$ cat src/rtl/io_port_fifo_bank_if.sv
// Datapath-side and stream-side signals of the per-port FIFO bank.
// The master modport is the environment (datapath plus external streams); slave is the bank.
interface io_port_fifo_bank_if #(
    parameter int WORD_WIDTH = 36,
    parameter int PORT_COUNT = 3
);
    logic [PORT_COUNT-1:0]            io_rden;
    logic [PORT_COUNT*WORD_WIDTH-1:0] io_read_data;
    logic [PORT_COUNT-1:0]            io_read_EF;
    logic [PORT_COUNT-1:0]            io_wren;
    logic [PORT_COUNT*WORD_WIDTH-1:0] io_write_data;
    logic [PORT_COUNT-1:0]            io_write_EF;
    logic [PORT_COUNT-1:0]            ext_in_valid;
    logic [PORT_COUNT-1:0]            ext_in_ready;
    logic [PORT_COUNT*WORD_WIDTH-1:0] ext_in_data;
    logic [PORT_COUNT-1:0]            ext_out_valid;
    logic [PORT_COUNT-1:0]            ext_out_ready;
    logic [PORT_COUNT*WORD_WIDTH-1:0] ext_out_data;
    logic                             err_clear;
    logic [PORT_COUNT-1:0]            err_underflow;
    logic [PORT_COUNT-1:0]            err_overflow;

    modport master (
        output io_rden, io_wren, io_write_data, ext_in_valid, ext_in_data, ext_out_ready, err_clear,
        input  io_read_data, io_read_EF, io_write_EF, ext_in_ready, ext_out_valid, ext_out_data,
        input  err_underflow, err_overflow
    );

    modport slave (
        input  io_rden, io_wren, io_write_data, ext_in_valid, ext_in_data, ext_out_ready, err_clear,
        output io_read_data, io_read_EF, io_write_EF, ext_in_ready, ext_out_valid, ext_out_data,
        output err_underflow, err_overflow
    );
endinterface

$ cat src/rtl/io_port_fifo_bank.sv
// Bank of independent show-ahead FIFOs: per port one read FIFO (external producer -> datapath)
// and one write FIFO (datapath -> external consumer), with sticky underflow/overflow flags.
module io_port_fifo_bank #(
    parameter int WORD_WIDTH        = 36,
    parameter int PORT_COUNT        = 3,
    parameter int FIFO_DEPTH        = 4,
    parameter int FIFO_ADDR_WIDTH   = 2,
    parameter int WRITE_FULL_MARGIN = 0
) (
    input  logic                clock,
    input  logic                reset_n,
    io_port_fifo_bank_if.slave  bus
);

    localparam logic [FIFO_ADDR_WIDTH-1:0] PTR_ONE  = FIFO_ADDR_WIDTH'(1);
    localparam logic [FIFO_ADDR_WIDTH:0]   CNT_ONE  = (FIFO_ADDR_WIDTH+1)'(1);
    localparam logic [FIFO_ADDR_WIDTH:0]   CNT_FULL = (FIFO_ADDR_WIDTH+1)'(FIFO_DEPTH);

    for (genvar p = 0; p < PORT_COUNT; p++) begin : g_port
        logic [WORD_WIDTH-1:0]      rd_mem [FIFO_DEPTH];
        logic [FIFO_ADDR_WIDTH-1:0] rd_rptr, rd_wptr;
        logic [FIFO_ADDR_WIDTH:0]   rd_cnt;
        logic                       rd_push, rd_pop, rd_empty;

        logic [WORD_WIDTH-1:0]      wr_mem [FIFO_DEPTH];
        logic [FIFO_ADDR_WIDTH-1:0] wr_rptr, wr_wptr;
        logic [FIFO_ADDR_WIDTH:0]   wr_cnt, wr_free;
        logic                       wr_push, wr_pop, wr_full;

        logic                       underflow_q, overflow_q;

        // Read FIFO: ready comes from the registered count only, so a pop never frees a slot same-cycle.
        assign rd_empty = (rd_cnt == '0);
        assign rd_push  = bus.ext_in_valid[p] && (rd_cnt != CNT_FULL);
        assign rd_pop   = bus.io_rden[p] && !rd_empty;

        assign bus.ext_in_ready[p]                       = (rd_cnt != CNT_FULL);
        assign bus.io_read_EF[p]                         = !rd_empty;
        assign bus.io_read_data[p*WORD_WIDTH +: WORD_WIDTH] = rd_mem[rd_rptr];

        always_ff @(posedge clock) begin
            if (rd_push) rd_mem[rd_wptr] <= bus.ext_in_data[p*WORD_WIDTH +: WORD_WIDTH];
        end

        always_ff @(posedge clock or negedge reset_n) begin
            if (!reset_n) begin
                rd_rptr <= '0;
                rd_wptr <= '0;
                rd_cnt  <= '0;
            end else begin
                if (rd_push) rd_wptr <= rd_wptr + PTR_ONE;
                if (rd_pop)  rd_rptr <= rd_rptr + PTR_ONE;
                case ({rd_push, rd_pop})
                    2'b10:   rd_cnt <= rd_cnt + CNT_ONE;
                    2'b01:   rd_cnt <= rd_cnt - CNT_ONE;
                    default: rd_cnt <= rd_cnt;
                endcase
            end
        end

        // Write FIFO: EF may rise early by the margin, but pushes are only refused on true full.
        assign wr_full = (wr_cnt == CNT_FULL);
        assign wr_free = CNT_FULL - wr_cnt;
        assign wr_push = bus.io_wren[p] && !wr_full;
        assign wr_pop  = bus.ext_out_ready[p] && (wr_cnt != '0);

        assign bus.io_write_EF[p]                            = (int'(wr_free) <= WRITE_FULL_MARGIN);
        assign bus.ext_out_valid[p]                          = (wr_cnt != '0);
        assign bus.ext_out_data[p*WORD_WIDTH +: WORD_WIDTH]  = wr_mem[wr_rptr];

        always_ff @(posedge clock) begin
            if (wr_push) wr_mem[wr_wptr] <= bus.io_write_data[p*WORD_WIDTH +: WORD_WIDTH];
        end

        always_ff @(posedge clock or negedge reset_n) begin
            if (!reset_n) begin
                wr_rptr <= '0;
                wr_wptr <= '0;
                wr_cnt  <= '0;
            end else begin
                if (wr_push) wr_wptr <= wr_wptr + PTR_ONE;
                if (wr_pop)  wr_rptr <= wr_rptr + PTR_ONE;
                case ({wr_push, wr_pop})
                    2'b10:   wr_cnt <= wr_cnt + CNT_ONE;
                    2'b01:   wr_cnt <= wr_cnt - CNT_ONE;
                    default: wr_cnt <= wr_cnt;
                endcase
            end
        end

        // A new error in the same cycle as err_clear keeps the bit set.
        always_ff @(posedge clock or negedge reset_n) begin
            if (!reset_n) begin
                underflow_q <= 1'b0;
                overflow_q  <= 1'b0;
            end else begin
                if (bus.io_rden[p] && rd_empty) underflow_q <= 1'b1;
                else if (bus.err_clear)         underflow_q <= 1'b0;
                if (bus.io_wren[p] && wr_full)  overflow_q  <= 1'b1;
                else if (bus.err_clear)         overflow_q  <= 1'b0;
            end
        end

        assign bus.err_underflow[p] = underflow_q;
        assign bus.err_overflow[p]  = overflow_q;
    end

endmodule

$ cat src/flat_wrapper.sv
// flat-port wrapper written by rule: the top's interface ports become plain ports
module io_port_fifo_bank_flat 
#(
    parameter int WORD_WIDTH        = 36,
    parameter int PORT_COUNT        = 3,
    parameter int FIFO_DEPTH        = 4,
    parameter int FIFO_ADDR_WIDTH   = 2,
    parameter int WRITE_FULL_MARGIN = 0
)
  (clock, reset_n, bus_io_rden, bus_io_wren, bus_io_write_data, bus_ext_in_valid, bus_ext_in_data, bus_ext_out_ready, bus_err_clear, bus_io_read_data, bus_io_read_EF, bus_io_write_EF, bus_ext_in_ready, bus_ext_out_valid, bus_ext_out_data, bus_err_underflow, bus_err_overflow);
  io_port_fifo_bank_if #(.WORD_WIDTH(WORD_WIDTH), .PORT_COUNT(PORT_COUNT)) bus_i ();
  input  logic clock;
  input  logic reset_n;
  input wire logic [$bits(bus_i.io_rden)-1:0] bus_io_rden;
  input wire logic [$bits(bus_i.io_wren)-1:0] bus_io_wren;
  input wire logic [$bits(bus_i.io_write_data)-1:0] bus_io_write_data;
  input wire logic [$bits(bus_i.ext_in_valid)-1:0] bus_ext_in_valid;
  input wire logic [$bits(bus_i.ext_in_data)-1:0] bus_ext_in_data;
  input wire logic [$bits(bus_i.ext_out_ready)-1:0] bus_ext_out_ready;
  input wire logic [$bits(bus_i.err_clear)-1:0] bus_err_clear;
  output wire logic [$bits(bus_i.io_read_data)-1:0] bus_io_read_data;
  output wire logic [$bits(bus_i.io_read_EF)-1:0] bus_io_read_EF;
  output wire logic [$bits(bus_i.io_write_EF)-1:0] bus_io_write_EF;
  output wire logic [$bits(bus_i.ext_in_ready)-1:0] bus_ext_in_ready;
  output wire logic [$bits(bus_i.ext_out_valid)-1:0] bus_ext_out_valid;
  output wire logic [$bits(bus_i.ext_out_data)-1:0] bus_ext_out_data;
  output wire logic [$bits(bus_i.err_underflow)-1:0] bus_err_underflow;
  output wire logic [$bits(bus_i.err_overflow)-1:0] bus_err_overflow;
  assign bus_i.io_rden = bus_io_rden;
  assign bus_i.io_wren = bus_io_wren;
  assign bus_i.io_write_data = bus_io_write_data;
  assign bus_i.ext_in_valid = bus_ext_in_valid;
  assign bus_i.ext_in_data = bus_ext_in_data;
  assign bus_i.ext_out_ready = bus_ext_out_ready;
  assign bus_i.err_clear = bus_err_clear;
  assign bus_io_read_data = bus_i.io_read_data;
  assign bus_io_read_EF = bus_i.io_read_EF;
  assign bus_io_write_EF = bus_i.io_write_EF;
  assign bus_ext_in_ready = bus_i.ext_in_ready;
  assign bus_ext_out_valid = bus_i.ext_out_valid;
  assign bus_ext_out_data = bus_i.ext_out_data;
  assign bus_err_underflow = bus_i.err_underflow;
  assign bus_err_overflow = bus_i.err_overflow;
  io_port_fifo_bank #(.WORD_WIDTH(WORD_WIDTH), .PORT_COUNT(PORT_COUNT), .FIFO_DEPTH(FIFO_DEPTH), .FIFO_ADDR_WIDTH(FIFO_ADDR_WIDTH), .WRITE_FULL_MARGIN(WRITE_FULL_MARGIN)) u_core (.clock(clock), .reset_n(reset_n), .bus(bus_i));
endmodule
$ cat config.mk
export PLATFORM = ihp-sg13g2
export DESIGN_NAME = io_port_fifo_bank_flat
export DESIGN_NICKNAME = d
export VERILOG_FILES = /design/src/rtl/io_port_fifo_bank_if.sv /design/src/rtl/io_port_fifo_bank.sv /design/src/flat_wrapper.sv
export SDC_FILE = /design/constraint.sdc
export NUM_CORES = 1
export LEC_CHECK = 0
export BUFFER_PORTS_ARGS = -buffer_cell sg13g2_buf_2
export CORE_ASPECT_RATIO = 0.7
export CORE_MARGIN = 24
export CORE_UTILIZATION = 55
export CTS_CLUSTER_SIZE = 8
export DETAILED_ROUTE_END_ITERATION = 7
export HOLD_SLACK_MARGIN = 0.1
export PLACE_DENSITY = 0.85
export SETUP_SLACK_MARGIN = 0.15
export SYNTH_ARGS = -nofsm -noshare
export SYNTH_HDL_FRONTEND = slang
export SYNTH_SLANG_ARGS = --single-unit
$ cat constraint.sdc
create_clock -name clock -period 1.38 [get_ports clock]
set_clock_uncertainty 0.15 [all_clocks]
set_input_delay 0.138 -clock clock [delete_from_list [all_inputs] [get_ports clock]]
set_output_delay 0.138 -clock clock [all_outputs]
set_load 0.1 [all_outputs]
Word level (Yosys, flattened, before mapping)
Memory sizes are Yosys's and may differ from the RTL's.
Cells that the tools add are included.
{"block": "totals", "ff_bits": 48, "mem_bits_rw": 864, "in_bits": 231, "output_inout_bits": 234, "word_cells": 145, "n_memories": 6}
{"block": "classes", "n_addsub": 27, "n_lt_le_gt_ge": 3, "eq_ne": 18, "n_mux": 25, "n_reduce_logical": 42}
{"name": "u_core.g_port[0].rd_mem", "depth": 4, "word_bits": 36, "read_ports": 1, "rd_ports_with_merged_regs": 0, "write_ports": 1, "line": "io_port_fifo_bank.sv:20", "rtl": "logic [WORD_WIDTH-1:0] rd_mem [FIFO_DEPTH];"}
{"name": "u_core.g_port[0].wr_mem", "depth": 4, "word_bits": 36, "read_ports": 1, "rd_ports_with_merged_regs": 0, "write_ports": 1, "line": "io_port_fifo_bank.sv:25", "rtl": "logic [WORD_WIDTH-1:0] wr_mem [FIFO_DEPTH];"}
{"name": "u_core.g_port[1].rd_mem", "depth": 4, "word_bits": 36, "read_ports": 1, "rd_ports_with_merged_regs": 0, "write_ports": 1, "line": "io_port_fifo_bank.sv:20"}
{"name": "u_core.g_port[1].wr_mem", "depth": 4, "word_bits": 36, "read_ports": 1, "rd_ports_with_merged_regs": 0, "write_ports": 1, "line": "io_port_fifo_bank.sv:25"}
{"name": "u_core.g_port[2].rd_mem", "depth": 4, "word_bits": 36, "read_ports": 1, "rd_ports_with_merged_regs": 0, "write_ports": 1, "line": "io_port_fifo_bank.sv:20"}
{"name": "u_core.g_port[2].wr_mem", "depth": 4, "word_bits": 36, "read_ports": 1, "rd_ports_with_merged_regs": 0, "write_ports": 1, "line": "io_port_fifo_bank.sv:25"}
{"operator": "$pmux 3 s2", "count": 6}
{"operator": "$add 2x1->2 const B", "count": 12}
{"operator": "$reduce_bool 2->1", "count": 12}
{"operator": "$mux 1", "count": 19}
{"operator": "$add 3x1->3 const B", "count": 6}
{"operator": "$logic_and 1x1->1", "count": 18}
{"operator": "$sub 3x1->3 const B", "count": 6}
{"operator": "$eq 2x1->1 const B", "count": 6}
{"operator": "$eq 2x2->1 const B", "count": 6}
{"operator": "$eq 3x3->1 const B", "count": 3}
{"operator": "$le 3x1->1 const B", "count": 3}
{"operator": "$logic_not 3->1", "count": 3}
{"operator": "$ne 3x3->1 const B", "count": 3}
{"operator": "$reduce_bool 3->1", "count": 3}
{"operator": "$sub 3x3->3 const A", "count": 3}
{"operator": "$logic_not 1->1", "count": 6}

Logic depth before layout (Yosys ltp)
Gate-level depths: netlist of the first run.
{"block": "logic_depth", "word_depth": 5, "ltp_mapped": 8, "mapped_depth_nobuf": 5}

Least setup slack after synthesis of the first run
No wires, ideal clock.
{"block": "synth_timing", "path_type": "reg2reg", "startpoint": "register u_core.g_port[2].rd_cnt[0]", "endpoint": "register u_core.g_port[2].rd_rptr[1]", "setup_ps": 130, "arrival_ps": 1142, "required_time_ps": 1100, "slack_ps": -42, "stages_incl_launch_ff": 6, "path_buffers": 1, "period_less_slack_ps": 1422, "path_cell_list": "dfrbpq_1 > buf_16 > nor2_2 > nand2b_1 > nand3_1 > xnor2_1"}
{"block": "synth_between", "elab_chain_len": 3}
{"item": "start, declared", "line": "io_port_fifo_bank.sv:22", "rtl": "logic [FIFO_ADDR_WIDTH:0] rd_cnt;"}
{"item": "start signal, assigned", "line": "io_port_fifo_bank.sv:54", "rtl": "2'b10: rd_cnt <= rd_cnt + CNT_ONE;"}
{"item": "start signal, assigned", "line": "io_port_fifo_bank.sv:55", "rtl": "2'b01: rd_cnt <= rd_cnt - CNT_ONE;"}
{"item": "start signal, assigned", "line": "io_port_fifo_bank.sv:56", "rtl": "default: rd_cnt <= rd_cnt;"}
{"item": "$logic_not 3->1", "line": "io_port_fifo_bank.sv:33", "rtl": "assign rd_empty = (rd_cnt == '0);"}
{"item": "$logic_not 1->1"}
{"item": "net bus_io_read_EF[2]", "line": "flat_wrapper.sv:22", "rtl": "output wire logic [$bits(bus_i.io_read_EF)-1:0] bus_io_read_EF;"}
{"item": "$logic_and 1x1->1", "line": "io_port_fifo_bank.sv:35", "rtl": "assign rd_pop = bus.io_rden[p] && !rd_empty;"}
{"item": "end signal, assigned", "line": "io_port_fifo_bank.sv:52", "rtl": "if (rd_pop) rd_rptr <= rd_rptr + PTR_ONE;"}
{"item": "end, declared", "line": "io_port_fifo_bank.sv:21", "rtl": "logic [FIFO_ADDR_WIDTH-1:0] rd_rptr, rd_wptr;"}
The timed path passes the listed nets, and every way through them passes these cells.
A chain may end at the register's enable or synchronous reset.

Worst setup path in the final report of the first run
{"block": "layout_timing", "startpoint": "register u_core.g_port[1].rd_rptr[0]", "endpoint": "output bus_io_read_data[61]"}
{"block": "layout_between", "elab_chain_len": 1}
{"item": "start, declared", "line": "io_port_fifo_bank.sv:21"}
{"item": "start signal, assigned", "line": "io_port_fifo_bank.sv:52"}
{"item": "$mem_v2 4x36"}
{"item": "end, declared", "line": "flat_wrapper.sv:21", "rtl": "output wire logic [$bits(bus_i.io_read_data)-1:0] bus_io_read_data;"}
No other way between the ends.

==> results of run 1 <==
[sequential cells by signal, summed over array words and instances (netlist names)]
register                   flops
u_core.g_port.rd_mem         432
u_core.g_port.rd_wptr          6
u_core.g_port.rd_cnt           9
u_core.g_port.wr_rptr          6
u_core.g_port.rd_rptr          6
u_core.g_port.wr_wptr          6
u_core.g_port.underflow_q      3
u_core.g_port.wr_mem         432
u_core.g_port.wr_cnt           9
u_core.g_port.overflow_q       3
[routing by layer]
layer | up-vias | share of wire [%]
Metal1 | 13400 | -
Metal2 | 15400 | 55
Metal3 | 1663 | 37
Metal4 | 17 | 8.0
Metal5 | - | 0.038
[timing repair]
action | in CTS | in global routing
endpoints found under the setup margin | 486 | 930
setup buffers | 97 | 118
hold buffers | 334 | 1
pin swaps | 11 | 33
hold endpoints to repair | 939 | 5
gates cloned | 0 | 0
gates resized for setup | 280 | 246
[tightest hold or removal path, stage by stage (launching register included)]
cell	delay [ps]
dfrbpq_1	170
nand2_1	40
o21ai_1	40
[final cells by class]
type,instances,area [um^2]
multi-input cells,1305,26400
flip-flops and latches,912,44700
inverters,17,109
repair buffers,1289,26500
fillers,3405,23900
tie cells,864,6270
clock buffers,177,8030
[metrics by stage]
stage	utilization (%)	area, um^2
2_1_floorplan	-	82400
3_3_place_gp	67.7	92100
3_5_place_dp	67.7	92100
4_1_cts	80.1	109000
5_1_grt	82.4	112000
6_report	82.4	112000
[cells by family (layout without fill, tap and decap cells)]
logic type | count (synthesis) | count (layout) | share of synthesized area, %
buffers and inverters | 210 | 1483 | 6.50
muxes | 1089 | 1089 | 31.7
DFF | 912 | 912 | 58.8
and+or+nand+nor | 143 | 143 | 1.85
AOI/OAI and AO/OA | 49 | 49 | 0.645
other | 1 | 864 | 0.00956
xor gates and xnor gates | 24 | 24 | 0.459
[cell usage in the layout, fill, tap and decap left out, types with 14 or more instances in the layout]
cell type,instances
dfrbpq_1,886
buf_1,186
nand3_1,17
mux2_1,871
tiehi,864
nor3_1,14
buf_4,32
dlygate4sd3_1,333
a21oi_1,18
buf_16,465
xnor2_1,22
mux4_1,216
o21ai_1,19
buf_2,302
nand2_1,20
nand2_2,16
buf_8,148
dfrbpq_2,26
inv_1,14
nand2b_1,15
[worst paths after layout]
kind / to / slack, ps / cells past startpoint
worst min-delay path: u_core.g_port[1].underflow_q / 150 / 2
min in group asynchronous: u_core.g_port[1].overflow_q / 270 / 2
worst min register to register: u_core.g_port[1].underflow_q / 150 / 2
max in group asynchronous: u_core.g_port[2].wr_wptr[1] / 430 / 3
worst max-delay path: bus_io_read_data[61] / -260 / 4
worst max register to register: u_core.g_port[1].rd_rptr[1] / -90 / 10
==> metrics, run 1 <==
Clock Path Buffers 4; first-pass GRT wire length roughly 280 mm; hold path startpoint u_core.g_port[1].underflow_q; Startpoint Class flop; final hold vios 0; Metal3 usage a little under a fifth; max-fanout violation count 1; via/cell ratio 6.67; IO buf count 464; RR Startpoint u_core.g_port[1].rd_cnt[2]; synthesized cell area 75900 um^2; Antenna Nets Post-Route 0; P&R area growth vs syn 47.6%; top cells by count, synth dfrbpq_1 (912), mux2_1 (873), mux4_1 (216), buf_16 (64), buf_8 (49); CTS tree built; WL Metal3 79.3 mm; Total Wirelength 215 mm; Avg Cell Area, Syn about 31 um^2; count leader, synth dfrbpq_1; vias in the first global route 30300; Initial DRC Count 2759; fraction of layout cells with a size suffix above 1 between 20% and 30%; CTS sink cnt 912; Cell variety after synth 33; gr usage total 14.0%; final non-filler cell total 4564; Metal4 WL between 15 and 20 mm; dpl hpwl 107 mm; beginning of the critical path u_core.g_port[1].rd_rptr[0]; status finished with violations; sequential area share after synthesis 58.8%; Synth area leader dfrbpq_1; CP Capture Type primary output; Buf/Inv on CP 3; Routed Metal2 length 119 mm; CP Cell Sequence buf_16 > buf_16 > mux4_1 > buf_16; Boundary Pins around 470; number of antenna diodes 0; Tightest Pin Transition 301 ps; violated checks max-fanout violations, negative setup slack; Yosys top cell area share about 59%; Final setup viols 225; Die W 492 um; initial core utilization 55.9%; Max Slew Vio Count 0; Max Cap Viol 0; Die Y 359 um; initial antenna violation count 0; Fin Hold WS between 100 and 150 ps; synth warn 1; GR Util Metal2 around 38%; Synth Flop Type dfrbpq_1; Layout Nets approximately 4800; Final Cycle Share 119%; Overflow after GRT 0; core area roughly 140000 um^2; clock transition at the registers of the reported paths 20 ps; worst skew pair latency about 410 ps; RSZ-0062 raised after global routing true; DP Cell Count 3839; Synth Instances 2428; # Taps 0; Data arrival, critical path 1350 ps; Clock Tree Root buf_16; minimum clock period 1640 ps; # rows between 80 and 90; crit-path leading delay family buffers and inverters; TritonCTS Buffers 163; CP required 1090 ps; Synth area leaders dfrbpq_1 (59%), mux2_1 (21%), mux4_1 (11%); WS Path Type reg2out; slowest cell on the critical path mux4_1; GRT busiest layer Metal2; Die Area 177000 um^2; GPL Wtd Cong 0.542; HP Class reg2reg; FMAX approximately 600 MHz; Max stage delay on crit path 350 ps; Relative slew margins 88.0%; DRT Pass-1 Iters 5; post-synthesis register bit count between 900 and 1000; final worst setup slack -256 ps; crit-path most repeated cell buf_16; DR WL/cell about 47 um; largest net degree at the start of global routing 17; via count between 30000 and 40000; Metal4 usage 1.18%; pre-CTS setup slack 56.8 ps; H-tree depth 5; DRC viols 0; post-route setup TNS -32600 ps; crit-path max FO 8
Power of run 1 is not shown: default switching activity piles up to over one toggle a cycle in this logic, so the estimate is an artifact.
==> run 2, diff against run 1 <==
CTS_CLUSTER_DIAMETER = 40   (was default)
GPL_TIMING_DRIVEN = 0   (was default)
==> run 2 against run 1 <==
Compared with the run above:
- the flow still finishes with violations (max-fanout violations, negative setup slack)
- final cell count rose by 3.0%
- sequential cell count did not move
- sequential share of layout area fell by 0.66 points
- global-route usage rose by 0.34 points
- die area did not move
- first-iteration DRC count fell by 0.72%
- core utilization rose by 1.3 points
- non-clock buffer count rose by 39
- via count rose by 2.2%
- setup slack got worse by 140 ps
- cell area rose by 1.6%
- critical path type is now reg2reg
- largest cell class unchanged
==> metrics, run 2 (same netlist as run 1, synthesis figures left out) <==
Initial DRC Count 2739 (-0.72%); core area 136000 um^2 (unchanged); FF-to-FF path depth 10 (unchanged); via/cell ratio 6.62 (-0.77%); Metal4 WL 16.5 mm (-4.4%); # Taps 0 (unchanged); GPL Wtd Cong 0.537 (-1.0%); gr usage total 14.3% (+0.34 points); largest net degree at the start of global routing 17 (unchanged); IO buf count 452 (-2.6%); # rows 81 (unchanged); RSZ-0062 raised after global routing true; Die Y 359 um (unchanged); Tightest Pin Transition 351 ps (+49.8 ps); first-pass GRT wire length 285 mm (+2.9%); P&R area growth vs syn 50.0%; Max Slew Vio Count 0 (unchanged); minimum clock period 1770 ps (+136 ps); Crit. path cell count 10 (+6); via count 31100 (+2.2%); CTS sink cnt 912 (unchanged); CP Cell Sequence buf_16 > nor2_2 > buf_2 > a21oi_2 > nor2b_2 > buf_8 > buf_16 > buf_16 > buf_1 > mux2_1; Layout Nets 4848 (+1.4%); initial core utilization 55.9% (unchanged); WL Metal3 82.4 mm (+3.8%); initial antenna violation count 1 (+1); most common cell after layout, fill and taps aside dfrbpq_1; Startpoint Class flop; Final Cycle Share 128% (+9.8 points); Clock Tree Root buf_16; Boundary Pins 465 (unchanged); DR WL/cell 47.6 um (+0.78%); violated checks max-fanout violations, negative setup slack; worst skew pair latency 410 ps (about the same); slowest cell on the critical path mux2_1; WS Path Type reg2reg; Max stage delay on crit path 270 ps (-80 ps); Layout Cell Area excl Fill 114000 um^2 (+1.6%); crit-path max FO 8 (unchanged); CP required 1510 ps (+420 ps); Antenna Nets Post-Route 0 (unchanged); DRT Pass-1 Iters 5 (unchanged); clock transition at the registers of the reported paths 30 ps (about the same); Buf/Inv on CP 6 (+3); HP Class reg2reg; DRC viols 0 (unchanged); CTS tree built; biggest registers after layout u_core.g_port.rd_mem: 432 flops, u_core.g_port.wr_mem: 432 flops; dpl hpwl 111 mm (+3.7%); Die W 492 um (unchanged); Overflow after GRT 0 (unchanged); Relative slew margins 86.0% (-2.0 points); top sig layer Metal5; Final setup viols 752 (+230%); CP Capture Type flop; H-tree depth 5 (unchanged); vias in the first global route 31300 (+3.2%); final hold vios 0 (unchanged); Data arrival, critical path 1900 ps (+550 ps); Total Wirelength 224 mm (+3.8%); crit-path leading delay family buffers and inverters; Final Util 83.8% (+1.3 points); most frequent cells in the layout dfrbpq_1 (902), mux2_1 (873), tiehi (864); Clock Path Buffers 4 (unchanged); Routed Metal2 length 125 mm (+5.0%); TritonCTS Buffers 189 (+16%); Max Cap Viol 0 (unchanged); max-fanout violation count 1 (unchanged); FMAX 564 MHz (-7.7%); number of antenna diodes 0 (unchanged); WHS Path Cells 1 (-1); fraction of layout cells with a size suffix above 1 24.5% (+1.9 points); crit-path most repeated cell buf_16; status finished with violations; Post-DP Area 87700 um^2 (-4.7%); Die Area 177000 um^2 (unchanged); final worst setup slack -392 ps (-136 ps)
## run 2: cell count changes in the layout (fill, tap and decap cells not counted), moves of 14 or more
| cell | before | now |
|---|---|---|
| inv_1 | 14 | 40 |
| buf_4 | 32 | 18 |
| buf_16 | 465 | 410 |
| buf_1 | 186 | 139 |
| dfrbpq_1 | 886 | 902 |
| inv_2 | 0 | 21 |
| buf_8 | 148 | 337 |
| dfrbpq_2 | 26 | 10 |
## run 2: final cells by class
class | count | area (um^2)
Buffer | 193 | 5860
Clock buffer | 221 | 9720
Clock inverter | 54 | 370
Fill cell | 3297 | 22100
Inverter | 17 | 109
Multi-Input combinational cell | 1305 | 26300
Sequential cell | 912 | 44700
Tie cell | 864 | 6270
Timing Repair Buffer | 1135 | 20500
## run 2: worst paths after layout
| kind | from | end | slack, ps |
|---|---|---|---|
| max | u_core.g_port[2].rd_cnt[0] | u_core.g_port[2].rd_mem[1][31] | -390 |
| min | u_core.g_port[2].wr_wptr[0] | u_core.g_port[2].wr_wptr[0] | 140 |
| max reg2reg | u_core.g_port[2].rd_cnt[0] | u_core.g_port[2].rd_mem[1][31] | -390 |
| min reg2reg | u_core.g_port[2].wr_wptr[0] | u_core.g_port[2].wr_wptr[0] | 140 |
| max in group asynchronous | reset_n | u_core.g_port[0].wr_cnt[0] | 370 |
| min in group asynchronous | reset_n | u_core.g_port[1].underflow_q | 240 |
## run 2: layer usage
layer,GRT usage (%),vias to the layer above
Metal5,0,-
Metal4,1.41,16
Metal1,-,13600
Metal2,37.5,15800
Metal3,20.3,1643
## run 2: through the flow
step                      TNS, ps  setup WS [ps]  hold slack (ps)  std cells
after floorplan             -2180          -24.4             85.0       3291
after global placement      -6450           -154              128       3743
after detailed placement  -508680           -894              133       3912
after CTS                 -142230           -431              100       4620
after global routing      -159280           -473              102       4701
final                     -111140           -392              143       4701
## run 2: worst reg2reg max path: stages, from the launching register on
cell	delay (ps)
dfrbpq_2	220
buf_16	80
nor2_2	30
buf_2	80
a21oi_2	120
nor2b_2	160
buf_8	100
buf_16	90
buf_16	80
buf_1	260
mux2_1	270
## run 2: what timing repair did
action                                  4_1_cts  5_1_grt
endpoints found under the setup margin     1085     1088
resized for setup                           888      212
setup buffers                                98       80
pin swaps                                    17       10
hold buffers                                335        3
endpoints found under the hold margin       913       19
Power of run 2 is left out for the same reason.
==> run 3, diff against run 2 <==
CELL_PAD_IN_SITES_DETAIL_PLACEMENT = 1   (was default)
CELL_PAD_IN_SITES_GLOBAL_PLACEMENT = 1   (was default)
CORE_UTILIZATION = 51   (was 55)
PLACE_DENSITY = 0.89   (was 0.85)
==> run 3 against run 2 <==
Compared with the run above:
- sequential cell count did not move
- core utilization fell by 3.1 points
- worst hold slack improved by 26 ps
- critical path type is now reg2out
- non-clock buffer count up 133
- cell area up 3.6%
- final cell count up 3.4%
- the run still ends with max-fanout violations, negative setup slack unresolved
- wire length grew 23%
==> metrics, run 3 (same netlist as run 1, synthesis figures left out) <==
status finished with violations; violated checks max-fanout violations, negative setup slack; Max Slew Vio Count 0 (unchanged); CTS sink cnt 912 (unchanged); Min-Delay Endpoint u_core.g_port[1].wr_wptr[0]; Clock Tree Root buf_16; Storage cell area 44700 um^2 (about the same); Buf/Inv on CP 7 (+1); CP Capture Type primary output; slowest cell on the critical path mux4_1; first-pass GRT wire length 326 mm (+14%); Tightest Pin Transition 482 ps (+130 ps); Metal4 WL 22.4 mm (+36%); FMAX 569 MHz (+0.92%); DRC viols 0 (unchanged); Clock Path Buffers 4 (unchanged); Data arrival, critical path 1470 ps (-430 ps); Final Cycle Share 127% (-1.2 points); WHS Path Cells 1 (unchanged); DP Cell Count 3912 (unchanged); via/cell ratio 7.01 (+5.9%); crit-path max FO 4 (-4); Max stage delay on crit path 270 ps (about the same); WS Path Type reg2out; final non-filler cell total 4860 (+3.4%); final worst setup slack -376 ps (+16.1 ps); DRT Pass-1 Iters 5 (unchanged); FF-to-FF path depth 12 (+2); RSZ-0062 raised after global routing true; crit-path leading delay family buffers and inverters; Max Cap Viol 0 (unchanged); CP required 1090 ps (-420 ps); Boundary Pins 465 (unchanged); Overflow after GRT 0 (unchanged); initial antenna violation count 5 (+4); worst flop-to-flop path endpoint u_core.g_port[2].wr_mem[2][30]; core area 146000 um^2 (+7.6%); most frequent cells in the layout dfrbpq_1 (901), mux2_1 (870), tiehi (864); H-tree depth 5 (unchanged); RR Startpoint u_core.g_port[2].wr_cnt[0]; hold path startpoint u_core.g_port[1].wr_wptr[0]; # rows 84 (+3.7%); TritonCTS Buffers 195 (+3.2%); Die Y 371 um (+3.3%); IO buf count 452 (unchanged); largest net degree at the start of global routing 17 (unchanged); area of the multi-input gates 26400 um^2 (+0.14%); CP Cell Sequence buf_8 > buf_16 > buf_16 > buf_16 > buf_16 > buf_16 > mux4_1 > buf_8; vias in the first global route 32600 (+4.2%); dpl hpwl 118 mm (+5.5%); max-fanout violation count 1 (unchanged); P&R area growth vs syn 55.4%; fraction of layout cells with a size suffix above 1 25.5% (+1.0 points); Die W 509 um (+3.5%); Die Area 189000 um^2 (+6.9%); Reg2Reg Setup Slack -220 ps (+170 ps); beginning of the critical path u_core.g_port[0].rd_rptr[0]; via count 34100 (+9.4%); final hold vios 0 (unchanged); initial core utilization 51.9% (-4.0 points); Total Wirelength 276 mm (+23%); worst skew pair latency 420 ps (about the same); Routed Metal2 length 156 mm (+25%); crit-path most repeated cell buf_16; Layout Nets 4987 (+2.9%); CTS tree built; WL Metal3 97.8 mm (+19%); DR WL/cell 56.8 um (+19%); Antenna Nets Post-Route 0 (unchanged); biggest registers after layout u_core.g_port.rd_mem: 432 flops, u_core.g_port.wr_mem: 432 flops; most common cell after layout, fill and taps aside dfrbpq_1; gr usage total 15.6% (+1.3 points); Startpoint Class flop; clock transition at the registers of the reported paths 30 ps (about the same); Initial DRC Count 3396 (+24%); # Taps 0 (unchanged); Final setup viols 946 (+26%); Fillers 6346 (+92%); Relative slew margins 80.8% (-5.2 points); GPL Wtd Cong 0.554 (+3.2%); HP Class reg2reg; minimum clock period 1760 ps (-16.1 ps)
[run 3: final cells by class]
class	count	area share (%)
antenna	2	0.00922
buffer	193	5.14
sequential	912	37.9
clock inverter	63	0.386
tie	864	5.31
clock buffer	236	8.63
inverter	17	0.0984
multi-input combinational	1305	22.3
timing repair buffer	1268	20.2
[run 3: how the worst max path moves through the flow]
stage,slack [ps],end,cells after the start
finish,-380,bus_io_read_data[4],8
detailed placement,-930,bus_io_read_data[62],7
CTS,-440,bus_io_read_data[30],7
global route,-510,bus_io_read_data[33],8
global placement,-180,bus_io_read_data[62],4
floorplan,-20,u_core.g_port[2].rd_mem[2][10],7
[run 3: what timing repair did]
item                       4_1_cts  5_1_grt
hold endpoints to repair       912        7
setup buffers                   46      248
resized for setup              751      555
pin swaps                       12       18
hold buffers                   352        2
setup endpoints to repair     1092     1090
[run 3: per-layer routing]
| layer | global-route usage (%) | vias to the layer above | part of all wire, % |
|---|---|---|---|
| Metal1 | - | 13900 | - |
| Metal5 | 0 | - | 0.020 |
| Metal4 | 1.16 | 12 | 8.1 |
| Metal3 | 20.9 | 1973 | 35 |
| Metal2 | 42.7 | 18100 | 56 |
[run 3: stage by stage]
stage | utilization, % | cell area [um^2] | hold WS, ps | TNS, ps | worst slack [ps]
6_report | 80.7 | 118000 | 169 | -119770 | -376
4_1_cts | 75.5 | 110000 | -308 | -166680 | -436
2_1_floorplan | - | 82400 | 85.0 | -2180 | -24.4
3_3_place_gp | 59.1 | 86500 | 130 | -7490 | -179
3_5_place_dp | 60.0 | 87700 | 136 | -504050 | -932
5_1_grt | 80.7 | 118000 | 101 | -164690 | -514
Power of run 3 is left out for the same reason.
